This design was run with modified .lib files in place of the original ASAP7 PDK's. Gate delays, capacitances and power were changed (see the excerpt below), so these are not the results of the original ASAP7. The PDK's .lef, .gds and wire RC files are unchanged.

**config.mk**
```make
export PLATFORM = asap7
export DESIGN_NAME = multicycle_control
export DESIGN_NICKNAME = d
export VERILOG_FILES = /design/src/rtl/multicycle_control.sv
export SDC_FILE = /design/constraint.sdc
export NUM_CORES = 1
export LEC_CHECK = 0
export BC_NLDM_LIB_FILES = /design/modified/asap7sc7p5t_AO_RVT_FF_nldm_211120.lib /design/modified/asap7sc7p5t_INVBUF_RVT_FF_nldm_220122.lib /design/modified/asap7sc7p5t_OA_RVT_FF_nldm_211120.lib /design/modified/asap7sc7p5t_SIMPLE_RVT_FF_nldm_211120.lib /design/modified/asap7sc7p5t_SEQ_RVT_FF_nldm_220123.lib
export CAP_MARGIN = 0
export CORE_ASPECT_RATIO = 0.8
export CORE_MARGIN = 1
export CORE_UTILIZATION = 55
export CORNER = BC
export DETAILED_ROUTE_END_ITERATION = 8
export DONT_BUFFER_PORTS = 1
export PLACE_DENSITY = 0.83
export SYNTH_ARGS = -nofsm -noshare
export SYNTH_HDL_FRONTEND = slang
export SYNTH_SLANG_ARGS = --single-unit
```
**constraint.sdc**
```tcl
# times in ps, capacitances in fF
create_clock -name clk -period 438 [get_ports clk]
set_clock_uncertainty 10 [all_clocks]
set_input_delay 43.8 -clock clk [delete_from_list [all_inputs] [get_ports clk]]
set_output_delay 43.8 -clock clk [all_outputs]
set_load 2 [all_outputs]
```
**src/rtl/multicycle_control.sv**
```systemverilog
// Multicycle processor control unit.
// Moore FSM sequencing FETCH/DECODE/execute/write-back for R-type, LW, SW,
// BEQ, ADDI, SLTI and J; unknown opcodes park the FSM in TRAP until reset.
// Optional feature macro: MULTICYCLE_CONTROL_PERF_EN adds the retired
// instruction counter output instr_count (CNT_W bits, wrapping).
// State encoding on the state output:
//   0 FETCH, 1 DECODE, 2 MEM_ADDR, 3 MEM_RD, 4 MEM_WB, 5 MEM_WR, 6 R_EXEC,
//   7 R_WB, 8 BRANCH, 9 JUMP, 10 I_EXEC, 11 I_WB, 12 TRAP.
// Memory handshake: mem_req/mem_read/mem_write are held stable while the FSM
// waits; an access completes in the cycle where mem_ready is high while the
// request is asserted. mem_ready is ignored in every other state.
module multicycle_control #(
    parameter int CNT_W = 32
) (
    input  logic             clk,
    input  logic             rst_n,
    input  logic [5:0]       opcode,
    input  logic             mem_ready,
    output logic             mem_req,
    output logic             mem_read,
    output logic             mem_write,
    output logic             iord,
    output logic             ir_write,
    output logic             pc_write,
    output logic             pc_write_cond,
    output logic             reg_write,
    output logic             reg_dst,
    output logic             mem_to_reg,
    output logic             alu_src_a,
    output logic [1:0]       alu_src_b,
    output logic [1:0]       pc_source,
    output logic [2:0]       alu_op,
    output logic [3:0]       state,
    output logic             illegal
`ifdef MULTICYCLE_CONTROL_PERF_EN
    ,
    output logic [CNT_W-1:0] instr_count
`endif
);

    typedef enum logic [3:0] {
        S_FETCH    = 4'd0,
        S_DECODE   = 4'd1,
        S_MEM_ADDR = 4'd2,
        S_MEM_RD   = 4'd3,
        S_MEM_WB   = 4'd4,
        S_MEM_WR   = 4'd5,
        S_R_EXEC   = 4'd6,
        S_R_WB     = 4'd7,
        S_BRANCH   = 4'd8,
        S_JUMP     = 4'd9,
        S_I_EXEC   = 4'd10,
        S_I_WB     = 4'd11,
        S_TRAP     = 4'd12
    } state_t;

    localparam logic [5:0] OP_R    = 6'b000000;
    localparam logic [5:0] OP_LW   = 6'b100011;
    localparam logic [5:0] OP_SW   = 6'b101011;
    localparam logic [5:0] OP_BEQ  = 6'b000100;
    localparam logic [5:0] OP_ADDI = 6'b001000;
    localparam logic [5:0] OP_SLTI = 6'b001010;
    localparam logic [5:0] OP_J    = 6'b000010;

    // Counter width must be at least one bit; nothing is generated otherwise.
    generate
        if (CNT_W < 1) begin : g_cnt_w_invalid
        end
    endgenerate

    state_t     state_q;
    state_t     state_d;
    logic [5:0] opcode_q;
    logic       mem_req_c;
    logic       ir_write_c;
    logic       pc_write_c;
    logic       reg_write_c;

    // State register and opcode latch; opcode is captured only in DECODE so
    // later instruction-register changes cannot disturb sequencing.
    always_ff @(posedge clk) begin
        if (!rst_n) begin
            state_q  <= S_FETCH;
            opcode_q <= 6'b000000;
        end else begin
            state_q <= state_d;
            if (state_q == S_DECODE) begin
                opcode_q <= opcode;
            end
        end
    end

    // Next-state and Moore output decode; FETCH write enables follow mem_ready.
    always_comb begin
        state_d       = state_q;
        mem_req_c     = 1'b0;
        mem_read      = 1'b0;
        mem_write     = 1'b0;
        iord          = 1'b0;
        ir_write_c    = 1'b0;
        pc_write_c    = 1'b0;
        pc_write_cond = 1'b0;
        reg_write_c   = 1'b0;
        reg_dst       = 1'b0;
        mem_to_reg    = 1'b0;
        alu_src_a     = 1'b0;
        alu_src_b     = 2'b00;
        pc_source     = 2'b00;
        alu_op        = 3'b000;
        illegal       = 1'b0;
        case (state_q)
            S_FETCH: begin
                mem_req_c  = 1'b1;
                mem_read   = 1'b1;
                alu_src_b  = 2'b01;
                alu_op     = 3'b011;
                ir_write_c = mem_ready;
                pc_write_c = mem_ready;
                if (mem_ready) state_d = S_DECODE;
            end
            S_DECODE: begin
                alu_src_b = 2'b11;
                alu_op    = 3'b011;
                case (opcode)
                    OP_LW, OP_SW:     state_d = S_MEM_ADDR;
                    OP_R:             state_d = S_R_EXEC;
                    OP_BEQ:           state_d = S_BRANCH;
                    OP_J:             state_d = S_JUMP;
                    OP_ADDI, OP_SLTI: state_d = S_I_EXEC;
                    default:          state_d = S_TRAP;
                endcase
            end
            S_MEM_ADDR: begin
                alu_src_a = 1'b1;
                alu_src_b = 2'b10;
                alu_op    = 3'b011;
                state_d   = (opcode_q == OP_LW) ? S_MEM_RD : S_MEM_WR;
            end
            S_MEM_RD: begin
                mem_req_c = 1'b1;
                mem_read  = 1'b1;
                iord      = 1'b1;
                if (mem_ready) state_d = S_MEM_WB;
            end
            S_MEM_WB: begin
                reg_write_c = 1'b1;
                mem_to_reg  = 1'b1;
                state_d     = S_FETCH;
            end
            S_MEM_WR: begin
                mem_req_c = 1'b1;
                mem_write = 1'b1;
                iord      = 1'b1;
                if (mem_ready) state_d = S_FETCH;
            end
            S_R_EXEC: begin
                alu_src_a = 1'b1;
                state_d   = S_R_WB;
            end
            S_R_WB: begin
                reg_write_c = 1'b1;
                reg_dst     = 1'b1;
                state_d     = S_FETCH;
            end
            S_BRANCH: begin
                alu_src_a     = 1'b1;
                alu_op        = 3'b001;
                pc_write_cond = 1'b1;
                pc_source     = 2'b01;
                state_d       = S_FETCH;
            end
            S_JUMP: begin
                pc_write_c = 1'b1;
                pc_source  = 2'b10;
                state_d    = S_FETCH;
            end
            S_I_EXEC: begin
                alu_src_a = 1'b1;
                alu_src_b = 2'b10;
                alu_op    = (opcode_q == OP_SLTI) ? 3'b010 : 3'b011;
                state_d   = S_I_WB;
            end
            S_I_WB: begin
                reg_write_c = 1'b1;
                state_d     = S_FETCH;
            end
            S_TRAP: begin
                illegal = 1'b1;
            end
            default: begin
                state_d = S_FETCH;
            end
        endcase
    end

    // Side-effecting enables are forced low for the whole time reset is held.
    assign mem_req   = mem_req_c & rst_n;
    assign ir_write  = ir_write_c & rst_n;
    assign pc_write  = pc_write_c & rst_n;
    assign reg_write = reg_write_c & rst_n;
    assign state     = state_q;

`ifdef MULTICYCLE_CONTROL_PERF_EN
    logic [CNT_W-1:0] count_q;

    // Retired-instruction counter: one per return to FETCH from a completing state.
    always_ff @(posedge clk) begin
        if (!rst_n) begin
            count_q <= '0;
        end else if (state_q != S_FETCH && state_q != S_TRAP && state_d == S_FETCH) begin
            count_q <= count_q + 1'b1;
        end
    end

    assign instr_count = count_q;
`endif

endmodule

```
**asap7_excerpts/config.mk**
```make
# Some lines of asap7/config.mk
# A value set with ?= is a default, which the design's own settings replace.
export DONT_USE_CELLS          = *x1p*_ASAP7* *xp*_ASAP7*
export DONT_USE_CELLS          += SDF* ICG*
export IO_PLACER_H             ?= M4
export IO_PLACER_V             ?= M5
export MIN_ROUTING_LAYER       ?= M2
export MIN_CLK_ROUTING_LAYER   ?= M4
export MAX_ROUTING_LAYER       ?= M7
```
**asap7_excerpts/tech.lef**
```lef
# Some lines of asap7/lef/asap7_tech_1x_201209.lef
LAYER M1
  TYPE ROUTING ;
  DIRECTION VERTICAL ;
  PITCH 0.036 ;
  WIDTH 0.018 ;
END M1
LAYER M2
  TYPE ROUTING ;
  DIRECTION HORIZONTAL ;
  WIDTH 0.018 ;
  PITCH 0.045 0.036 ;
END M2
LAYER M3
  TYPE ROUTING ;
  DIRECTION VERTICAL ;
  PITCH 0.036 ;
  WIDTH 0.018 ;
END M3
LAYER M4
  TYPE ROUTING ;
  DIRECTION HORIZONTAL ;
  PITCH 0.048 ;
  WIDTH 0.024 ;
END M4
LAYER M5
  TYPE ROUTING ;
  DIRECTION VERTICAL ;
  PITCH 0.048 ;
  WIDTH 0.024 ;
END M5
LAYER M6
  TYPE ROUTING ;
  DIRECTION HORIZONTAL ;
  PITCH 0.064 ;
  WIDTH 0.032 ;
END M6
LAYER M7
  TYPE ROUTING ;
  DIRECTION VERTICAL ;
  PITCH 0.064 ;
  WIDTH 0.032 ;
  TYPE ROUTING ;
  DIRECTION VERTICAL ;
END M7
# Some lines of asap7/lef/asap7sc7p5t_28_R_1x_220121a.lef
SITE asap7sc7p5t
  CLASS CORE ;
  SIZE 0.054 BY 0.270 ;
END asap7sc7p5t
```
**asap7_excerpts/setRC.tcl**
```tcl
# Some lines of asap7/setRC.tcl
# kohm/um and fF/um, for estimates until the routed wires are extracted.
set_layer_rc -layer M2 -resistance 4.62311E-02 -capacitance 1.84542E-01
set_layer_rc -layer M3 -resistance 3.63251E-02 -capacitance 1.53955E-01
set_layer_rc -layer M4 -resistance 2.03083E-02 -capacitance 1.89434E-01
set_layer_rc -layer M5 -resistance 1.93005E-02 -capacitance 1.71593E-01
set_layer_rc -layer M6 -resistance 1.18619E-02 -capacitance 1.76146E-01
set_layer_rc -layer M7 -resistance 1.25311E-02 -capacitance 1.47030E-01
set_wire_rc -signal -resistance 3.23151E-02 -capacitance 1.73323E-01
set_wire_rc -clock -resistance 5.13971E-02 -capacitance 1.44549E-01
```
**asap7_excerpts/modified/cells.lib**
```liberty
/* Modified .lib (not the original ASAP7 values) */
/* Excerpt of the modified library that the flow read. Cells: for some kinds of gate, the type with
   the most instances after synthesis (run 1). Some cells of the worst setup path after synthesis
   (run 1) are included. Delay tables are given for some arcs of that path, cut to the rows and
   columns near its slews and loads. Where several tables fit an arc's edges, the slowest sets its
   delay; tables that set no delay on this path are left out. Further tables are examples, with
   their first few index points only. All files have the units and conditions of the first.
   Everything else is left out. */
/* /design/modified/asap7sc7p5t_AO_RVT_FF_nldm_211120.lib (modified) */
library (asap7sc7p5t_AO_RVT_FF_nldm_211120) {
  delay_model : table_lookup;
  capacitive_load_unit (1,ff);
  leakage_power_unit : "1pW";
  time_unit : "1ps";
  voltage_unit : "1V";
  input_threshold_pct_fall : 50;
  input_threshold_pct_rise : 50;
  nom_voltage : 0.77;
  output_threshold_pct_fall : 50;
  output_threshold_pct_rise : 50;
  slew_lower_threshold_pct_fall : 10;
  slew_lower_threshold_pct_rise : 10;
  slew_upper_threshold_pct_fall : 90;
  slew_upper_threshold_pct_rise : 90;
  lu_table_template (delay_template_7x7_x1) {
    variable_1 : input_net_transition;
    variable_2 : total_output_net_capacitance;
  }
  cell (AO21x1_ASAP7_75t_R) {
    area : 0.08748;
    leakage_power () {
      value : 124.663;
    }
    pin (Y) {
      direction : output;
      function : "(A1 * A2) + (B)";
      max_capacitance : 46.08;
      timing () {
        related_pin : "A1";
        timing_sense : positive_unate;
        timing_type : combinational;
        cell_rise (delay_template_7x7_x1) {
          index_1 ("5, 10, 20");
          index_2 ("0.72, 1.44, 2.88");
          values ( \
            "11.8133, 13.9926, 17.896", \
            "12.6544, 14.8373, 18.7356", \
            "14.0471, 16.2699, 20.2096" \
          );
        }
      }
    }
    pin (A1) {
      direction : input;
      capacitance : 0.638608;
      rise_capacitance : 0.638608;
      fall_capacitance : 0.629945;
    }
    pin (A2) {
      direction : input;
      capacitance : 0.653198;
      rise_capacitance : 0.653198;
      fall_capacitance : 0.653021;
    }
    pin (B) {
      direction : input;
      capacitance : 0.653497;
      rise_capacitance : 0.645623;
      fall_capacitance : 0.653497;
    }
  }
}
/* /design/modified/asap7sc7p5t_INVBUF_RVT_FF_nldm_220122.lib (modified) */
library (asap7sc7p5t_INVBUF_RVT_FF_nldm_211120) {
  lu_table_template (delay_template_7x7_x1) {
    variable_1 : input_net_transition;
    variable_2 : total_output_net_capacitance;
  }
  cell (BUFx2_ASAP7_75t_R) {
    area : 0.0729;
    leakage_power () {
      value : 142.645;
    }
    pin (Y) {
      direction : output;
      function : "A";
      max_capacitance : 92.16;
    }
    pin (A) {
      direction : input;
      capacitance : 0.478945;
      rise_capacitance : 0.478945;
      fall_capacitance : 0.478666;
    }
  }
  cell (BUFx3_ASAP7_75t_R) {
    area : 0.08748;
    pin (Y) {
      direction : output;
      function : "A";
      max_capacitance : 92.16;
      timing () {
        related_pin : "A";
        timing_sense : positive_unate;
        timing_type : combinational;
        cell_fall (delay_template_7x7_x1) {
          index_1 ("20, 40");
          index_2 ("2.88, 5.76, 11.52");
          values ( \
            "18.6661, 21.408, 26.2685", \
            "23.4254, 26.2889, 31.2451" \
          );
        }
      }
    }
    pin (A) {
      direction : input;
      capacitance : 0.575616;
      rise_capacitance : 0.575494;
      fall_capacitance : 0.575616;
    }
  }
  cell (INVx1_ASAP7_75t_R) {
    area : 0.04374;
    leakage_power () {
      value : 47.6197;
    }
    pin (Y) {
      direction : output;
      function : "!A";
      max_capacitance : 46.08;
      timing () {
        related_pin : "A";
        timing_sense : negative_unate;
        timing_type : combinational;
        cell_fall (delay_template_7x7_x1) {
          index_1 ("10, 20");
          index_2 ("0.72, 1.44");
          values ( \
            "4.25551, 5.71443", \
            "5.35781, 7.31534" \
          );
        }
      }
    }
    pin (A) {
      direction : input;
      capacitance : 0.663205;
      rise_capacitance : 0.663168;
      fall_capacitance : 0.663205;
    }
  }
}
/* /design/modified/asap7sc7p5t_OA_RVT_FF_nldm_211120.lib (modified) */
library (asap7sc7p5t_OA_RVT_FF_nldm_211120) {
  lu_table_template (delay_template_7x7_x1) {
    variable_1 : input_net_transition;
    variable_2 : total_output_net_capacitance;
  }
  power_lut_template (power_template_7x7_x1) {
    variable_1 : input_transition_time;
    variable_2 : total_output_net_capacitance;
  }
  cell (OA211x2_ASAP7_75t_R) {
    area : 0.11664;
    leakage_power () {
      value : 182.384;
    }
    pin (Y) {
      direction : output;
      function : "(A1 * B * C) + (A2 * B * C)";
      max_capacitance : 92.16;
      timing () {
        related_pin : "B";
        timing_sense : positive_unate;
        timing_type : combinational;
        when : "(A1 * A2 * C)";
        cell_fall (delay_template_7x7_x1) {
          index_1 ("5, 10, 20");
          index_2 ("1.44, 2.88");
          values ( \
            "20.4567, 22.7598", \
            "21.7236, 24.0241", \
            "24.2258, 26.5295" \
          );
        }
      }
      internal_power () {
        related_pin : "C";
        when : "(!A1 * A2 * B)";
        rise_power (power_template_7x7_x1) {
          index_1 ("5, 10");
          index_2 ("1.44, 2.88, 5.76");
          values ( \
            "0.273314, 0.280459, 0.291456", \
            "0.27078, 0.277683, 0.288775" \
          );
        }
      }
    }
    pin (A1) {
      direction : input;
      capacitance : 0.638576;
      rise_capacitance : 0.633234;
      fall_capacitance : 0.638576;
    }
    pin (A2) {
      direction : input;
      capacitance : 0.673094;
      rise_capacitance : 0.672679;
      fall_capacitance : 0.673094;
    }
    pin (B) {
      direction : input;
      capacitance : 0.51568;
      rise_capacitance : 0.51568;
      fall_capacitance : 0.507743;
    }
    pin (C) {
      direction : input;
      capacitance : 0.527768;
      rise_capacitance : 0.527768;
      fall_capacitance : 0.518188;
    }
  }
}
/* /design/modified/asap7sc7p5t_SIMPLE_RVT_FF_nldm_211120.lib (modified) */
library (asap7sc7p5t_SIMPLE_RVT_FF_nldm_250407) {
  lu_table_template (delay_template_7x7) {
    variable_1 : input_net_transition;
    variable_2 : total_output_net_capacitance;
  }
  power_lut_template (power_template_7x7) {
    variable_1 : input_transition_time;
    variable_2 : total_output_net_capacitance;
  }
  cell (AND4x1_ASAP7_75t_R) {
    area : 0.10206;
    cell_leakage_power : 91.882;
    leakage_power () {
      value : 91.882;
    }
    pin (Y) {
      direction : output;
      function : "(A * B * C * D)";
      max_capacitance : 46.08;
      timing () {
        related_pin : "D";
        timing_sense : positive_unate;
        timing_type : combinational;
        cell_rise (delay_template_7x7) {
          index_1 ("5, 10, 20, 40");
          index_2 ("0.72, 1.44, 2.88");
          values ( \
            "26.2797, 29.8019, 35.7093", \
            "27.0079, 30.5268, 36.4268", \
            "28.2768, 31.7953, 37.6907", \
            "30.0288, 33.6344, 39.6269" \
          );
        }
      }
    }
    pin (A) {
      direction : input;
      capacitance : 0.677318;
      rise_capacitance : 0.67608;
      fall_capacitance : 0.677318;
    }
    pin (B) {
      direction : input;
      capacitance : 0.632275;
      rise_capacitance : 0.632275;
      fall_capacitance : 0.621415;
    }
    pin (C) {
      direction : input;
      capacitance : 0.630474;
      rise_capacitance : 0.630474;
      fall_capacitance : 0.618651;
    }
    pin (D) {
      direction : input;
      capacitance : 0.648958;
      rise_capacitance : 0.648958;
      fall_capacitance : 0.636383;
    }
  }
  cell (MAJx2_ASAP7_75t_R) {
    area : 0.13122;
    cell_leakage_power : 250.204;
    leakage_power () {
      value : 250.204;
    }
    pin (Y) {
      direction : output;
      function : "(A * B) + (A * C) + (B * C)";
      max_capacitance : 92.16;
      timing () {
        related_pin : "A";
        timing_sense : positive_unate;
        timing_type : combinational;
        cell_rise (delay_template_7x7) {
          index_1 ("5, 10");
          index_2 ("1.44, 2.88, 5.76");
          values ( \
            "14.0665, 16.2427, 19.9657", \
            "15.289, 17.4619, 21.1758" \
          );
        }
      }
    }
    pin (A) {
      direction : input;
      capacitance : 0.673291;
      rise_capacitance : 0.673291;
      fall_capacitance : 0.672979;
    }
    pin (B) {
      direction : input;
      capacitance : 1.27571;
      rise_capacitance : 1.26444;
      fall_capacitance : 1.27571;
    }
    pin (C) {
      direction : input;
      capacitance : 1.0986;
      rise_capacitance : 1.096;
      fall_capacitance : 1.0986;
    }
  }
  cell (NAND2x1_ASAP7_75t_R) {
    area : 0.08748;
    cell_leakage_power : 167.222;
    leakage_power () {
      value : 167.222;
    }
    pin (Y) {
      direction : output;
      function : "(!A) + (!B)";
      max_capacitance : 46.08;
      timing () {
        related_pin : "A";
        timing_sense : negative_unate;
        timing_type : combinational;
        cell_rise (delay_template_7x7) {
          index_1 ("5, 10");
          index_2 ("0.72, 1.44");
          values ( \
            "9.07328, 11.4159", \
            "10.991, 13.3476" \
          );
        }
      }
      internal_power () {
        related_pin : "B";
        rise_power (power_template_7x7) {
          index_1 ("5, 10, 20");
          index_2 ("0.72, 1.44, 2.88");
          values ( \
            "0.248632, 0.271836, 0.293066", \
            "0.226767, 0.246899, 0.270314", \
            "0.219037, 0.231081, 0.247237" \
          );
        }
      }
    }
    pin (A) {
      direction : input;
      capacitance : 1.12214;
      rise_capacitance : 1.12214;
      fall_capacitance : 1.08712;
    }
    pin (B) {
      direction : input;
      capacitance : 1.12377;
      rise_capacitance : 1.1221;
      fall_capacitance : 1.12377;
    }
  }
  cell (NOR2x1_ASAP7_75t_R) {
    area : 0.08748;
    cell_leakage_power : 79.8188;
    leakage_power () {
      value : 79.8188;
    }
    pin (Y) {
      direction : output;
      function : "(!A * !B)";
      max_capacitance : 46.08;
      timing () {
        related_pin : "A";
        timing_sense : negative_unate;
        timing_type : combinational;
        cell_rise (delay_template_7x7) {
          index_1 ("5, 10, 20");
          index_2 ("0.72, 1.44");
          values ( \
            "4.73646, 6.05516", \
            "5.58723, 6.94802", \
            "6.68329, 8.30574" \
          );
        }
      }
    }
    pin (A) {
      direction : input;
      capacitance : 0.926024;
      rise_capacitance : 0.894838;
      fall_capacitance : 0.926024;
    }
    pin (B) {
      direction : input;
      capacitance : 0.938561;
      rise_capacitance : 0.938561;
      fall_capacitance : 0.936895;
    }
  }
  cell (OR4x1_ASAP7_75t_R) {
    area : 0.10206;
    cell_leakage_power : 174.14;
    leakage_power () {
      value : 174.14;
    }
    pin (Y) {
      direction : output;
      function : "(A) + (B) + (C) + (D)";
      max_capacitance : 46.08;
      timing () {
        related_pin : "A";
        timing_sense : positive_unate;
        timing_type : combinational;
        cell_rise (delay_template_7x7) {
          index_1 ("5, 10, 20");
          index_2 ("0.72, 1.44, 2.88");
          values ( \
            "9.56564, 11.5407, 15.2447", \
            "10.9324, 12.9098, 16.6247", \
            "12.8164, 14.8333, 18.5798" \
          );
        }
      }
    }
    pin (A) {
      direction : input;
      capacitance : 0.610945;
      rise_capacitance : 0.610945;
      fall_capacitance : 0.609503;
    }
    pin (B) {
      direction : input;
      capacitance : 0.57069;
      rise_capacitance : 0.559994;
      fall_capacitance : 0.57069;
    }
    pin (C) {
      direction : input;
      capacitance : 0.569471;
      rise_capacitance : 0.557689;
      fall_capacitance : 0.569471;
    }
    pin (D) {
      direction : input;
      capacitance : 0.586312;
      rise_capacitance : 0.573503;
      fall_capacitance : 0.586312;
    }
  }
  cell (TIELOx1_ASAP7_75t_R) {
    area : 0.04374;
    cell_leakage_power : 2.28185;
    leakage_power () {
      value : 2.28185;
    }
    pin (L) {
      direction : output;
      function : "0";
    }
  }
  cell (XNOR2x2_ASAP7_75t_R) {
    area : 0.16038;
    cell_leakage_power : 338.059;
    leakage_power () {
      value : 338.059;
    }
    pin (Y) {
      direction : output;
      function : "(A * B) + (!A * !B)";
      max_capacitance : 92.16;
      timing () {
        related_pin : "A";
        timing_sense : non_unate;
        timing_type : combinational;
        cell_rise (delay_template_7x7) {
          index_1 ("5, 10, 20");
          index_2 ("1.44, 2.88");
          values ( \
            "20.1132, 22.3126", \
            "21.234, 23.4386", \
            "23.1955, 25.3973" \
          );
        }
      }
    }
    pin (A) {
      direction : input;
      capacitance : 0.930726;
      rise_capacitance : 0.925214;
      fall_capacitance : 0.930726;
    }
    pin (B) {
      direction : input;
      capacitance : 0.872332;
      rise_capacitance : 0.872332;
      fall_capacitance : 0.789667;
    }
  }
}
/* /design/modified/asap7sc7p5t_SEQ_RVT_FF_nldm_220123.lib (modified) */
library (asap7sc7p5t_SEQ_RVT_FF_nldm_220123) {
  lu_table_template (delay_template_7x7) {
    variable_1 : input_net_transition;
    variable_2 : total_output_net_capacitance;
  }
  power_lut_template (passive_power_template_7x1) {
    variable_1 : input_transition_time;
  }
  cell (DFFHQNx1_ASAP7_75t_R) {
    area : 0.2916;
    leakage_power () {
      value : 230.568;
    }
    pin (QN) {
      direction : output;
      function : "IQN";
      max_capacitance : 46.08;
      timing () {
        related_pin : "CLK";
        timing_sense : non_unate;
        timing_type : rising_edge;
        cell_fall (delay_template_7x7) {
          index_1 ("5, 10");
          index_2 ("2.88, 5.76");
          values ( \
            "50.7099, 61.5191", \
            "52.5759, 63.3839" \
          );
        }
      }
    }
    pin (CLK) {
      direction : input;
      capacitance : 0.579431;
      rise_capacitance : 0.574368;
      fall_capacitance : 0.579431;
      internal_power () {
        when : "(!D * !QN)";
        fall_power (passive_power_template_7x1) {
          index_1 ("5, 10");
          values ( \
            "0.656944, 0.651641" \
          );
        }
      }
    }
    pin (D) {
      direction : input;
      capacitance : 0.689698;
      rise_capacitance : 0.689698;
      fall_capacitance : 0.687374;
    }
    ff (IQN,IQNN) {
      clocked_on : "CLK";
      next_state : "!D";
    }
  }
}
```
# results with the modified .lib
**Cells and area after synthesis (run 1), for the excerpt's cell types**

Instances and area:

| cell | number | total area (sq um) |
|---|---|---|
| INVx1 | 11 | 0.481 |
| DFFHQNx1 | 10 | 2.916 |
| OA211x2 | 10 | 1.166 |
| NAND2x1 | 10 | 0.875 |
| AND4x1 | 8 | 0.816 |
| NOR2x1 | 6 | 0.525 |
| AO21x1 | 5 | 0.437 |
| BUFx2 | 5 | 0.364 |
| BUFx3 | 4 | 0.350 |
| XNOR2x2 | 2 | 0.321 |
| OR4x1 | 2 | 0.204 |
| MAJx2 | 1 | 0.131 |
| TIELOx1 | 1 | 0.044 |
| other types (20) | 45 | 5.176 |
| all cells | 120 | 13.807 |

**Cell delays on the worst setup path before layout (run 1)**

No wires, ideal clock.

- Path type: register to output
- Launch clock arrival: 0.0 ps

Arc by arc:

| cell | arc | transitions | slew at the input (ps) | fanout | load capacitance (fF) | arc delay (ps) | arrival at the output (ps) |
|---|---|---|---|---|---|---|---|
| DFFHQNx1 | CLK to QN | rise to fall | 0.0 | 4 | 3.57 | 51.4 | 51.4 |
| BUFx3 | A to Y | fall to fall | 34.1 | 10 | 6.88 | 25.8 | 77.2 |
| NOR2x1 | A to Y | fall to rise | 15.5 | 2 | 1.24 | 7.3 | 84.5 |
| AND4x1 | D to Y | rise to rise | 8.4 | 1 | 0.65 | 26.4 | 110.9 |
| AND4x1 | D to Y | rise to rise | 12.5 | 1 | 0.66 | 27.1 | 138.0 |
| INVx1 | A to Y | rise to fall | 12.6 | 1 | 0.51 | 4.1 | 142.1 |
| OA211x2 | B to Y | fall to fall | 4.4 | 1 | 2.00 | 21.2 | 163.3 |

- Arrival time: 163.3 ps
- Data required time: 384.2 ps
- Slack: 220.9 ps

# results with the modified .lib
==> impl_metrics.csv, run 1 <==
group,metric,value,unit
job,timing.max_cap.violations,0,
yosys,yosys.cell_count.top_type,"INVx1_ASAP7_75t_R",
sta,period_minus_slack,308,ps
drt,wl_m3,126,um
sta,final-max-slew-violation-count,0,
yosys,synth.top_cells.by_area,"DFFHQNx1_ASAP7_75t_R (21%), OA211x2_ASAP7_75t_R (8.4%), NAND2x1_ASAP7_75t_R (6.3%)",
finish,fin_nets,125,
yosys,netlist_instances,120,
setup_path,crit_path_cell_trace,"AND3x4 -> AND4x1 -> AO21x1",
yosys,synth_area,13.8,um^2
drt,dr.first_iter.drc_count,24,
cts,numCtsBuffers,3,
yosys,combinational_family_with_the_most_area_after_synthesis,"simple AND/OR/NAND/NOR gates",
cts,clk_pin_slew_worst_paths,17,ps
yosys,synthDominantAreaCellType,"DFFHQNx1_ASAP7_75t_R",
drt,m2_length,95,um
drt,first_pass_iters,3,
power_and_ir_drop,post-layout-total-power,340,uW
finish,num_antenna_cells,0,
global_routing,globalRouteOverflowTotal,0,
cts,cts_sinks,10,
global_routing,grt_start_max_net_pins,23,
yosys,synth.net_count,129,
min_path,hold_class,"primary input to flop",
yosys,yosys.area.top_type_share,21.1,%
finish,final_layout_size_suffix_gt1_share,39.1,%
cts,holdBufCountCts,1,
cts,cts_root_buffer,"BUFx2_ASAP7_75t_R",
cts,htree_levels,1,
drt,via_count,1056,
sta,finalSetupViolCount,0,
global_routing,grt_pass1_vias,972,
placement,port-buffer-count,0,
yosys,syn-mean-instance-area,0.115,um^2
sta,rsz0062_at_grt,"no",
yosys,synthTopCellsByCount,"INVx1_ASAP7_75t_R (11), DFFHQNx1_ASAP7_75t_R (10), NAND2x1_ASAP7_75t_R (10), OA211x2_ASAP7_75t_R (10)",
drt,m4_length,28,um
power_and_ir_drop,powerDensity,23900,nW/um^2
floorplanning,dieArea,49.3,um^2
sta,worst_slew_pin_slew,166,ps
yosys,synthAdderAreaFrac,0.950,%
sta,timing.final.hold_violations,0,
yosys,ys_seq_area_share,21.1,%
setup_path,cp.required,384,ps
setup_path,worstSetupStartpointType,"flop",
floorplanning,floorplan.initialDensity,57.5,%
cts,tritoncts,"built",
setup_path,critical_path_arrival,254,ps
yosys,synthFlopType,"DFFHQNx1_ASAP7_75t_R",
status,outcome,"completed",
yosys,synth-simple-area-share,35.8,%
power_and_ir_drop,power.ir.vdd_worst,10.6,mV
power_and_ir_drop,static-leakage-power,15.6,nW
sta,setup_tns,0,ps
sta,maxClockFrequency,3250,MHz
sta,finalCritPeriodShare,70.3,%
setup_path,setup.worst_path.class,"flop to primary output",
setup_path,worst_setup_path_end_kind,"primary output",
yosys,synth_xor_area_share,4.65,%
setup_path,critical_path_peak_fanout,17,
yosys,yosys_warnings,1,
floorplanning,ios,32,
cts,cts_resized,0,
yosys,synth.distinct_cells,33,
floorplanning,floorplan.rows,16,
global_routing,grt.total_usage,6.69,%
cts,clockBufferDepth,2,
drt,drt-total-wl,272,um
drt,route.detailed.vias_per_inst,7.18,
setup_path,worst_path_max_delay_cell,"DFFHQNx1_ASAP7_75t_R",
floorplanning,coreArea,24.0,um^2
cts,insertion_delay,29,ps
drt,antenna_violating_nets_post_route,0,
yosys,synth.ff_latch_count,10,
floorplanning,die-width,7.60,um
yosys,synthesized_area_fraction_occupied_by_ao_oa_aoi_and_oai_cells,24.3,%
drt,routed_wire_length_per_instance,1.85,um
finish,area.growth.synth_to_final,3.17,%
placement,gp_routability_congestion,0.507,
drt,drcViolationCount,0,
floorplanning,die_y,6.48,um
placement,detailedPlacementHpwl,208,um
setup_path,max_stage_delay,110,ps
sta,max-slew-margin-rel,48.1,%
cts,post-cts-setup-buffers,0,
yosys,ys_async_sr_fraction,0,%
global_routing,grt_pass1_wl,432,um
[path summary, 6_finish.rpt]
| check | start | to | slack [ps] | depth (start not counted) |
|---|---|---|---|---|
| max | state[2]$_SDFFE_PN0P_ | pc_write | 130 | 3 |
| min | opcode[2] | opcode_q[2]$_SDFFE_PN0P_ | 5 | 1 |
| min reg2reg | opcode_q[1]$_SDFFE_PN0P_ | opcode_q[1]$_SDFFE_PN0P_ | 52 | 2 |
| max reg2reg | state[2]$_SDFFE_PN0P_ | state[2]$_SDFFE_PN0P_ | 173 | 5 |
[worst max-delay path: cells and delay by family, from the launching register on]
| kind | cells | cell delay, ps |
|---|---|---|
| DFF | 1 | 110 |
| and+or+nand+nor | 2 | 91 |
| AOI/OAI and AO/OA | 1 | 22 |
[kinds of logic (layout without fill, tap and decap cells)]
group / count (synthesis) / after routing
simple gates: 51 / 51
compound gates: 29 / 29
buf+inv: 24 / 19
flops: 10 / 10
xor+xnor: 4 / 4
fa+ha+maj: 1 / 1
other cells: 1 / 1
[cells in the final DEF (no fill, tap or decap), types with 6 or more instances in the layout]
master / instances
AND2x2_ASAP7_75t_R: 8
AND3x1_ASAP7_75t_R: 7
AND4x1_ASAP7_75t_R: 8
DFFHQNx1_ASAP7_75t_R: 10
INVx1_ASAP7_75t_R: 11
NAND2x1_ASAP7_75t_R: 10
NOR2x1_ASAP7_75t_R: 6
OA211x2_ASAP7_75t_R: 10
OA21x2_ASAP7_75t_R: 7
[power by group]
group / switching (mW) / leakage, nW / internal (mW)
Combinational: 0.0873 / 12.5 / 0.107
Sequential: 0.0417 / 2.49 / 0.0555
Clock: 0.0136 / 0.588 / 0.0351
Total: 0.143 / 15.6 / 0.198
[layout make-up]
class | instances | area [um^2]
tap | 32 | 0.933
fill | 120 | 9.78
clock buffer | 4 | 0.452
tie | 1 | 0.0437
timing repair buffer | 2 | 0.146
inverter | 13 | 0.685
sequential | 10 | 2.92
multi-input combinational | 85 | 9.07
[routing by layer]
metal	up-vias	share of wire, %	GRT usage, %
M7	-	0	0
M6	0	0	0
M5	0	7.7	2.62
M4	24	10	3.16
M3	75	46	13.2
M2	550	35	13.9
M1	407	-	-
[stage by stage]
stage / hold slack, ps / worst slack [ps] / instances / util, % / cell area (um^2)
after global routing: 3.15 / 124 / 147 / 59.3 / 14.2
after detailed placement: 31.4 / 167 / 141 / 56.8 / 13.6
final: 4.68 / 130 / 147 / 59.3 / 14.2
after CTS: 0.701 / 132 / 146 / 59.0 / 14.2
after global placement: 31.4 / 168 / 141 / 56.8 / 13.6
after floorplan: 33.5 / 221 / 120 / - / 13.8
[registers in the layout, indices dropped and copies added, names as in the netlist]
signal    cells
state         4
opcode_q      6
Note: power is estimated with default switching activity, not from simulation.
==> run 2: changes to the inputs <==
Clock period 438 ps to 290 ps, I/O delays scaled along.
# results with the modified .lib
==> run 2 against run 1 <==
Against the previous run: global-route usage grew 1.2 points; highest routed layer unchanged; wire length grew 11%; largest cell class unchanged; worst setup slack lost 96 ps; via count grew 11%; critical path depth grew 2; clock power grew 55%.
==> impl_metrics.csv, run 2 (synthesis results as in run 1) <==
group,metric,value,unit
status,outcome,"completed",
drt,drt-total-wl,301,um
cts,numCtsBuffers,3,
drt,first_pass_iters,2,
finish,num_antenna_cells,0,
cts,htree_levels,1,
sta,finalSetupViolCount,0,
drt,routed_wire_length_per_instance,1.84,um
sta,maxClockFrequency,3910,MHz
floorplanning,die_y,6.48,um
global_routing,grt_start_max_net_pins,14,
cts,tritoncts,"built",
cts,cts_sinks,10,
finish,layout.cells.most_common_list,"BUFx2_ASAP7_75t_R (16), INVx1_ASAP7_75t_R (11), OA211x2_ASAP7_75t_R (10), NAND2x1_ASAP7_75t_R (10), DFFHQNx1_ASAP7_75t_R (10)",
power_and_ir_drop,clock_power_share,14.0,%
floorplanning,ios,32,
floorplanning,coreArea,24.0,um^2
sta,worst_slew_pin_slew,89.7,ps
finish,final_layout_size_suffix_gt1_share,47.0,%
global_routing,globalRouteOverflowTotal,0,
global_routing,grt.total_usage,7.86,%
floorplanning,dieArea,49.3,um^2
floorplanning,die-width,7.60,um
cts,clk_pin_slew_worst_paths,19,ps
setup_path,critical_path_peak_fanout,10,
floorplanning,floorplan.initialDensity,57.5,%
power_and_ir_drop,power.switching_fraction,41.8,%
finish,max_reg_flops,6,
sta,rsz0062_at_grt,"no",
setup_path,critical_path_arrival,217,ps
setup_path,setup.worst_path.class,"flop to primary output",
drt,via_count,1175,
finish,fin_nets,142,
finish,finish.utilization,64.8,%
power_and_ir_drop,powerDensity,34700,nW/um^2
global_routing,grt_pass1_wl,491,um
placement,gp_routability_congestion,0.479,
sta,max-slew-margin-rel,72.0,%
drt,drcViolationCount,0,
sta,timing.final.hold_violations,0,
setup_path,cp.required,251,ps
cts,cts_resized,0,
power_and_ir_drop,power.internal,315,uW
cts,clockBufferDepth,2,
sta,period_minus_slack,256,ps
power_and_ir_drop,power.net_switching,226,uW
job,timing.max_cap.violations,0,
drt,dr.first_iter.drc_count,40,
drt,antenna_violating_nets_post_route,0,
sta,setup_tns,0,ps
setup_path,worst_setup_path_end_kind,"primary output",
drt,route.detailed.vias_per_inst,7.16,
global_routing,grt_pass1_vias,1031,
placement,detailedPlacementHpwl,219,um
floorplanning,floorplan.rows,16,
power_and_ir_drop,static-leakage-power,17.5,nW
sta,finalCritPeriodShare,88.3,%
power_and_ir_drop,power_frac_comb,63.4,%
power_and_ir_drop,seq_power_share,22.6,%
setup_path,worstSetupStartpointType,"flop",
finish,fillers,116,
finish,max_flop_register,"opcode_q",
sta,final-max-slew-violation-count,0,
finish,layout.cells.most_common,"BUFx2_ASAP7_75t_R",
finish,layout.area.seq,2.92,um^2
finish,multi_input_comb_area,9.07,um^2
finish,area.growth.synth_to_final,12.8,%
placement,port-buffer-count,0,
cts,cts_root_buffer,"BUFx2_ASAP7_75t_R",
cts,insertion_delay,31,ps
min_path,hold_class,"primary input to flop",
power_and_ir_drop,power.ir.vdd_worst,14.7,mV
run 2: cell types whose count changed in the layout (fill, tap and decap cells not counted), sizes merged:
cell and change:
BUF +17
run 2: critical path: stages, from the launching register on:
cell and delay, ps:
DFFHQNx1_ASAP7_75t_R 83, BUFx3_ASAP7_75t_R 29, INVx1_ASAP7_75t_R 13, AND2x2_ASAP7_75t_R 25, AO21x1_ASAP7_75t_R 16, AND2x2_ASAP7_75t_R 19
run 2: layout make-up:
cell class | count | area share (%)
well taps | 32 | 5.99
inverters | 13 | 4.40
tie cells | 1 | 0.281
clock buffers | 4 | 2.90
flip-flops and latches | 10 | 18.7
multi-input cells | 85 | 58.2
repair buffers | 19 | 9.46
run 2: through the flow:
step                power (mW)  cell area [um^2]  instances  hold WS [ps]  worst slack (ps)
floorplan                0.446              13.8        120          18.7              87.7
global placement         0.453              14.2        147          16.7              73.8
detailed placement       0.456              14.2        147          16.7              68.8
CTS                      0.538              15.2        159       0.00425              35.2
global route             0.557              15.6        164          4.18              27.3
finish                   0.541              15.6        164          4.98              34.0
run 2: worst paths after layout:
check | startpoint | to | slack, ps | depth (start not counted)
hold reg to reg | opcode_q[1]$_SDFFE_PN0P_ | opcode_q[1]$_SDFFE_PN0P_ | 52 | 2
setup reg to reg | state[1]$_SDFFE_PN0P_ | state[2]$_SDFFE_PN0P_ | 74 | 5
hold / removal | rst_n | state[0]$_SDFFE_PN0P_ | 5 | 2
setup / recovery | state[1]$_SDFFE_PN0P_ | alu_src_a | 34 | 5
run 2: repair_timing:
item,CTS,global route
endpoints found under the hold margin,10,5
hold buffers,8,5
setup buffers,0,0
run 2: layer usage:
metal | wire length (um) | share of wire, % | GRT usage, % | up-vias
M3 | 131 | 44 | 13.7 | 98
M6 | 0 | 0 | 0 | 0
M1 | - | - | - | 441
M4 | 36 | 12 | 4.58 | 34
M2 | 106 | 35 | 17.1 | 602
M7 | 0 | 0 | 0 | -
M5 | 26 | 8.6 | 3.49 | 0
run 2: power groups by stage:
stage	clock (mW)	sequential (mW)	combinational, mW
finish	0.0755	0.122	0.343
global route	0.0772	0.125	0.356
CTS	0.0752	0.121	0.341
detailed placement	0	0.123	0.333
global placement	0	0.122	0.331
floorplan	0	0.104	0.342
==> run 3: changes to the inputs <==
Settings changed: CORE_UTILIZATION 55 to 62, CTS_BUF_LIST set to BUFx16f_ASAP7_75t_R, PLACE_DENSITY 0.83 to 0.9, REMOVE_ABC_BUFFERS set to 1.
# results with the modified .lib
==> run 3 against run 2 <==
Against the previous run: first-iteration DRC count down 73%; highest routed layer unchanged; critical path depth down 2; via count down 1.8%; sequential cell count unchanged; hold slack better by 2.1 ps.
==> impl_metrics.csv, run 3 (synthesis results as in run 1) <==
group,metric,value,unit
setup_path,worst_r2r_startpoint,"state[2]$_SDFFE_PN0P_",
cts,cts_resized,0,
min_path,hold_end,"opcode_q[1]$_SDFFE_PN0P_",
setup_path,regToRegEndpoint,"state[2]$_SDFFE_PN0P_",
sta,final-max-slew-violation-count,0,
drt,antenna_violating_nets_post_route,0,
sta,finalSetupViolCount,0,
finish,layout.cells.most_common,"INVx1_ASAP7_75t_R",
cts,numCtsBuffers,3,
setup_path,max_stage_delay,80,ps
drt,route.detailed.vias_per_inst,7.45,
drt,drt-total-wl,316,um
power_and_ir_drop,static-leakage-power,18.0,nW
cts,insertion_delay,27,ps
min_path,timing.hold.worst_path_depth,2,
global_routing,grt_start_max_net_pins,15,
floorplanning,floorplan.initialDensity,65.1,%
cts,post-cts-setup-buffers,0,
finish,max_flop_register,"opcode_q",
floorplanning,ios,32,
finish,max_reg_flops,6,
power_and_ir_drop,clock_power_share,26.4,%
power_and_ir_drop,power_frac_comb,54.1,%
setup_path,critical_path_arrival,211,ps
sta,rsz0062_at_grt,"no",
setup_path,setup.worst_path.class,"flop to primary output",
global_routing,gr-usage-m4,3.88,%
cts,htree_levels,1,
cts,holdBufCountCts,7,
sta,setup_tns,0,ps
finish,final_layout_size_suffix_gt1_share,44.0,%
job,timing.max_cap.violations,0,
finish,finish.utilization,73.3,%
sta,max-slew-margin-rel,69.0,%
status,outcome,"completed",
power_and_ir_drop,power.internal,392,uW
setup_path,regToRegSetupSlack,71,ps
global_routing,grt_pass1_wl,498,um
power_and_ir_drop,powerDensity,40100,nW/um^2
finish,fin_cells,155,
sta,maxClockFrequency,4000,MHz
sta,timing.final.hold_violations,0,
global_routing,busiest_layer,"M3",
power_and_ir_drop,seq_power_share,19.5,%
cts,clockBufferDepth,2,
cts,cts_sinks,10,
cts,tritoncts,"built",
placement,preCtsSetupSlack,68.0,ps
sta,worst_slew_pin_slew,99.1,ps
placement,placed_cells,144,
drt,via_count,1154,
min_path,hold_class,"primary input to flop",
drt,first_pass_iters,2,
finish,area.growth.synth_to_final,12.7,%
setup_path,worst_setup_path_end_kind,"primary output",
drt,dr.first_iter.drc_count,11,
power_and_ir_drop,power.ir.vdd_worst,16.7,mV
min_path,hp-start,"opcode[1]",
global_routing,grt.total_usage,9.02,%
global_routing,grt_pass1_vias,1080,
floorplanning,coreArea,21.2,um^2
finish,num_antenna_cells,0,
setup_path,cp.required,251,ps
global_routing,m2_usage,17.4,%
floorplanning,die-width,7.28,um
cts,clk_pin_slew_worst_paths,7,ps
setup_path,worst_path_max_delay_cell,"DFFHQNx1_ASAP7_75t_R",
placement,detailedPlacementHpwl,217,um
setup_path,r2r_cells,6,
sta,finalCritPeriodShare,86.2,%
finish,layout.cells.most_common_list,"INVx1_ASAP7_75t_R (11), OA211x2_ASAP7_75t_R (10), NAND2x1_ASAP7_75t_R (10), DFFHQNx1_ASAP7_75t_R (10)",
placement,gp_routability_congestion,0.482,
sta,setup_ws,39.9,ps
finish,fin_nets,135,
global_routing,grt.m3_usage,19.1,%
placement,port-buffer-count,0,
floorplanning,floorplan.rows,15,
setup_path,worstSetupStartpointType,"flop",
cts,cts_root_buffer,"BUFx16f_ASAP7_75t_R",
setup_path,crit_path_cell_trace,"INVx1 -> AND4x1 -> AO21x1",
power_and_ir_drop,power.net_switching,231,uW
setup_path,critical_path_peak_fanout,14,
drt,drcViolationCount,0,
floorplanning,dieArea,45.3,um^2
sta,holdWs,7.10,ps
finish,fillers,110,
global_routing,globalRouteOverflowTotal,0,
sta,period_minus_slack,250,ps
drt,routed_wire_length_per_instance,2.04,um
floorplanning,die_y,6.22,um
power_and_ir_drop,power.switching_fraction,37.1,%
==> run 3: cell count changes in the layout (fill, tap and decap cells not counted) <==
cell | before | now
BUFx12_ASAP7_75t_R | 1 | 0
BUFx16f_ASAP7_75t_R | 0 | 3
BUFx2_ASAP7_75t_R | 16 | 7
BUFx3_ASAP7_75t_R | 6 | 5
INVx2_ASAP7_75t_R | 1 | 2
==> run 3: per-layer routing <==
layer | part of all wire, % | wire, um
M5 | 7.6 | 24
M6 | 0 | 0
M7 | 0 | 0
M4 | 14 | 44
M3 | 47 | 148
M2 | 31 | 98
==> run 3: critical path, delay by kind of cell (launching register included) <==
family	cells	cell delay [ps]
DFF	1	80
and+or+nand+nor	1	45
buffers and inverters	1	34
AOI/OAI and AO/OA	1	22
==> run 3: cell type report <==
cell class | instances | area (um^2) | share of cell area [%]
clock buffers | 3 | 0.962 | 6.19
clock inverters | 1 | 0.0583 | 0.375
inverters | 13 | 0.685 | 4.40
multi-input cells | 85 | 9.07 | 58.3
flip-flops and latches | 10 | 2.92 | 18.7
well taps | 30 | 0.875 | 5.62
tie cells | 1 | 0.0437 | 0.281
repair buffers | 12 | 0.948 | 6.09
==> run 3: per-stage QoR <==
step / instance area [um^2] / power, mW
floorplan: 12.7 / 0.413
global placement: 14.0 / 0.447
detailed placement: 14.0 / 0.451
CTS: 15.6 / 0.622
global route: 15.6 / 0.639
finish: 15.6 / 0.624
==> run 3: how the worst max path moves through the flow <==
stage,from,to,cells after the start
floorplan,state[2]$_SDFFE_PN0P_,state[2]$_SDFFE_PN0P_,5
global placement,state[2]$_SDFFE_PN0P_,state[2]$_SDFFE_PN0P_,6
finish,state[0]$_SDFFE_PN0P_,pc_write,3
global route,state[0]$_SDFFE_PN0P_,pc_write,3
CTS,state[0]$_SDFFE_PN0P_,pc_write,3
detailed placement,state[2]$_SDFFE_PN0P_,state[2]$_SDFFE_PN0P_,6
==> run 3: power by group through the flow <==
stage / registers (mW) / logic (mW) / clock network [mW]
final: 0.122 / 0.338 / 0.164
after global routing: 0.123 / 0.349 / 0.167
after CTS: 0.121 / 0.337 / 0.164
after detailed placement: 0.121 / 0.330 / 0
after floorplan: 0.140 / 0.272 / 0
after global placement: 0.120 / 0.326 / 0
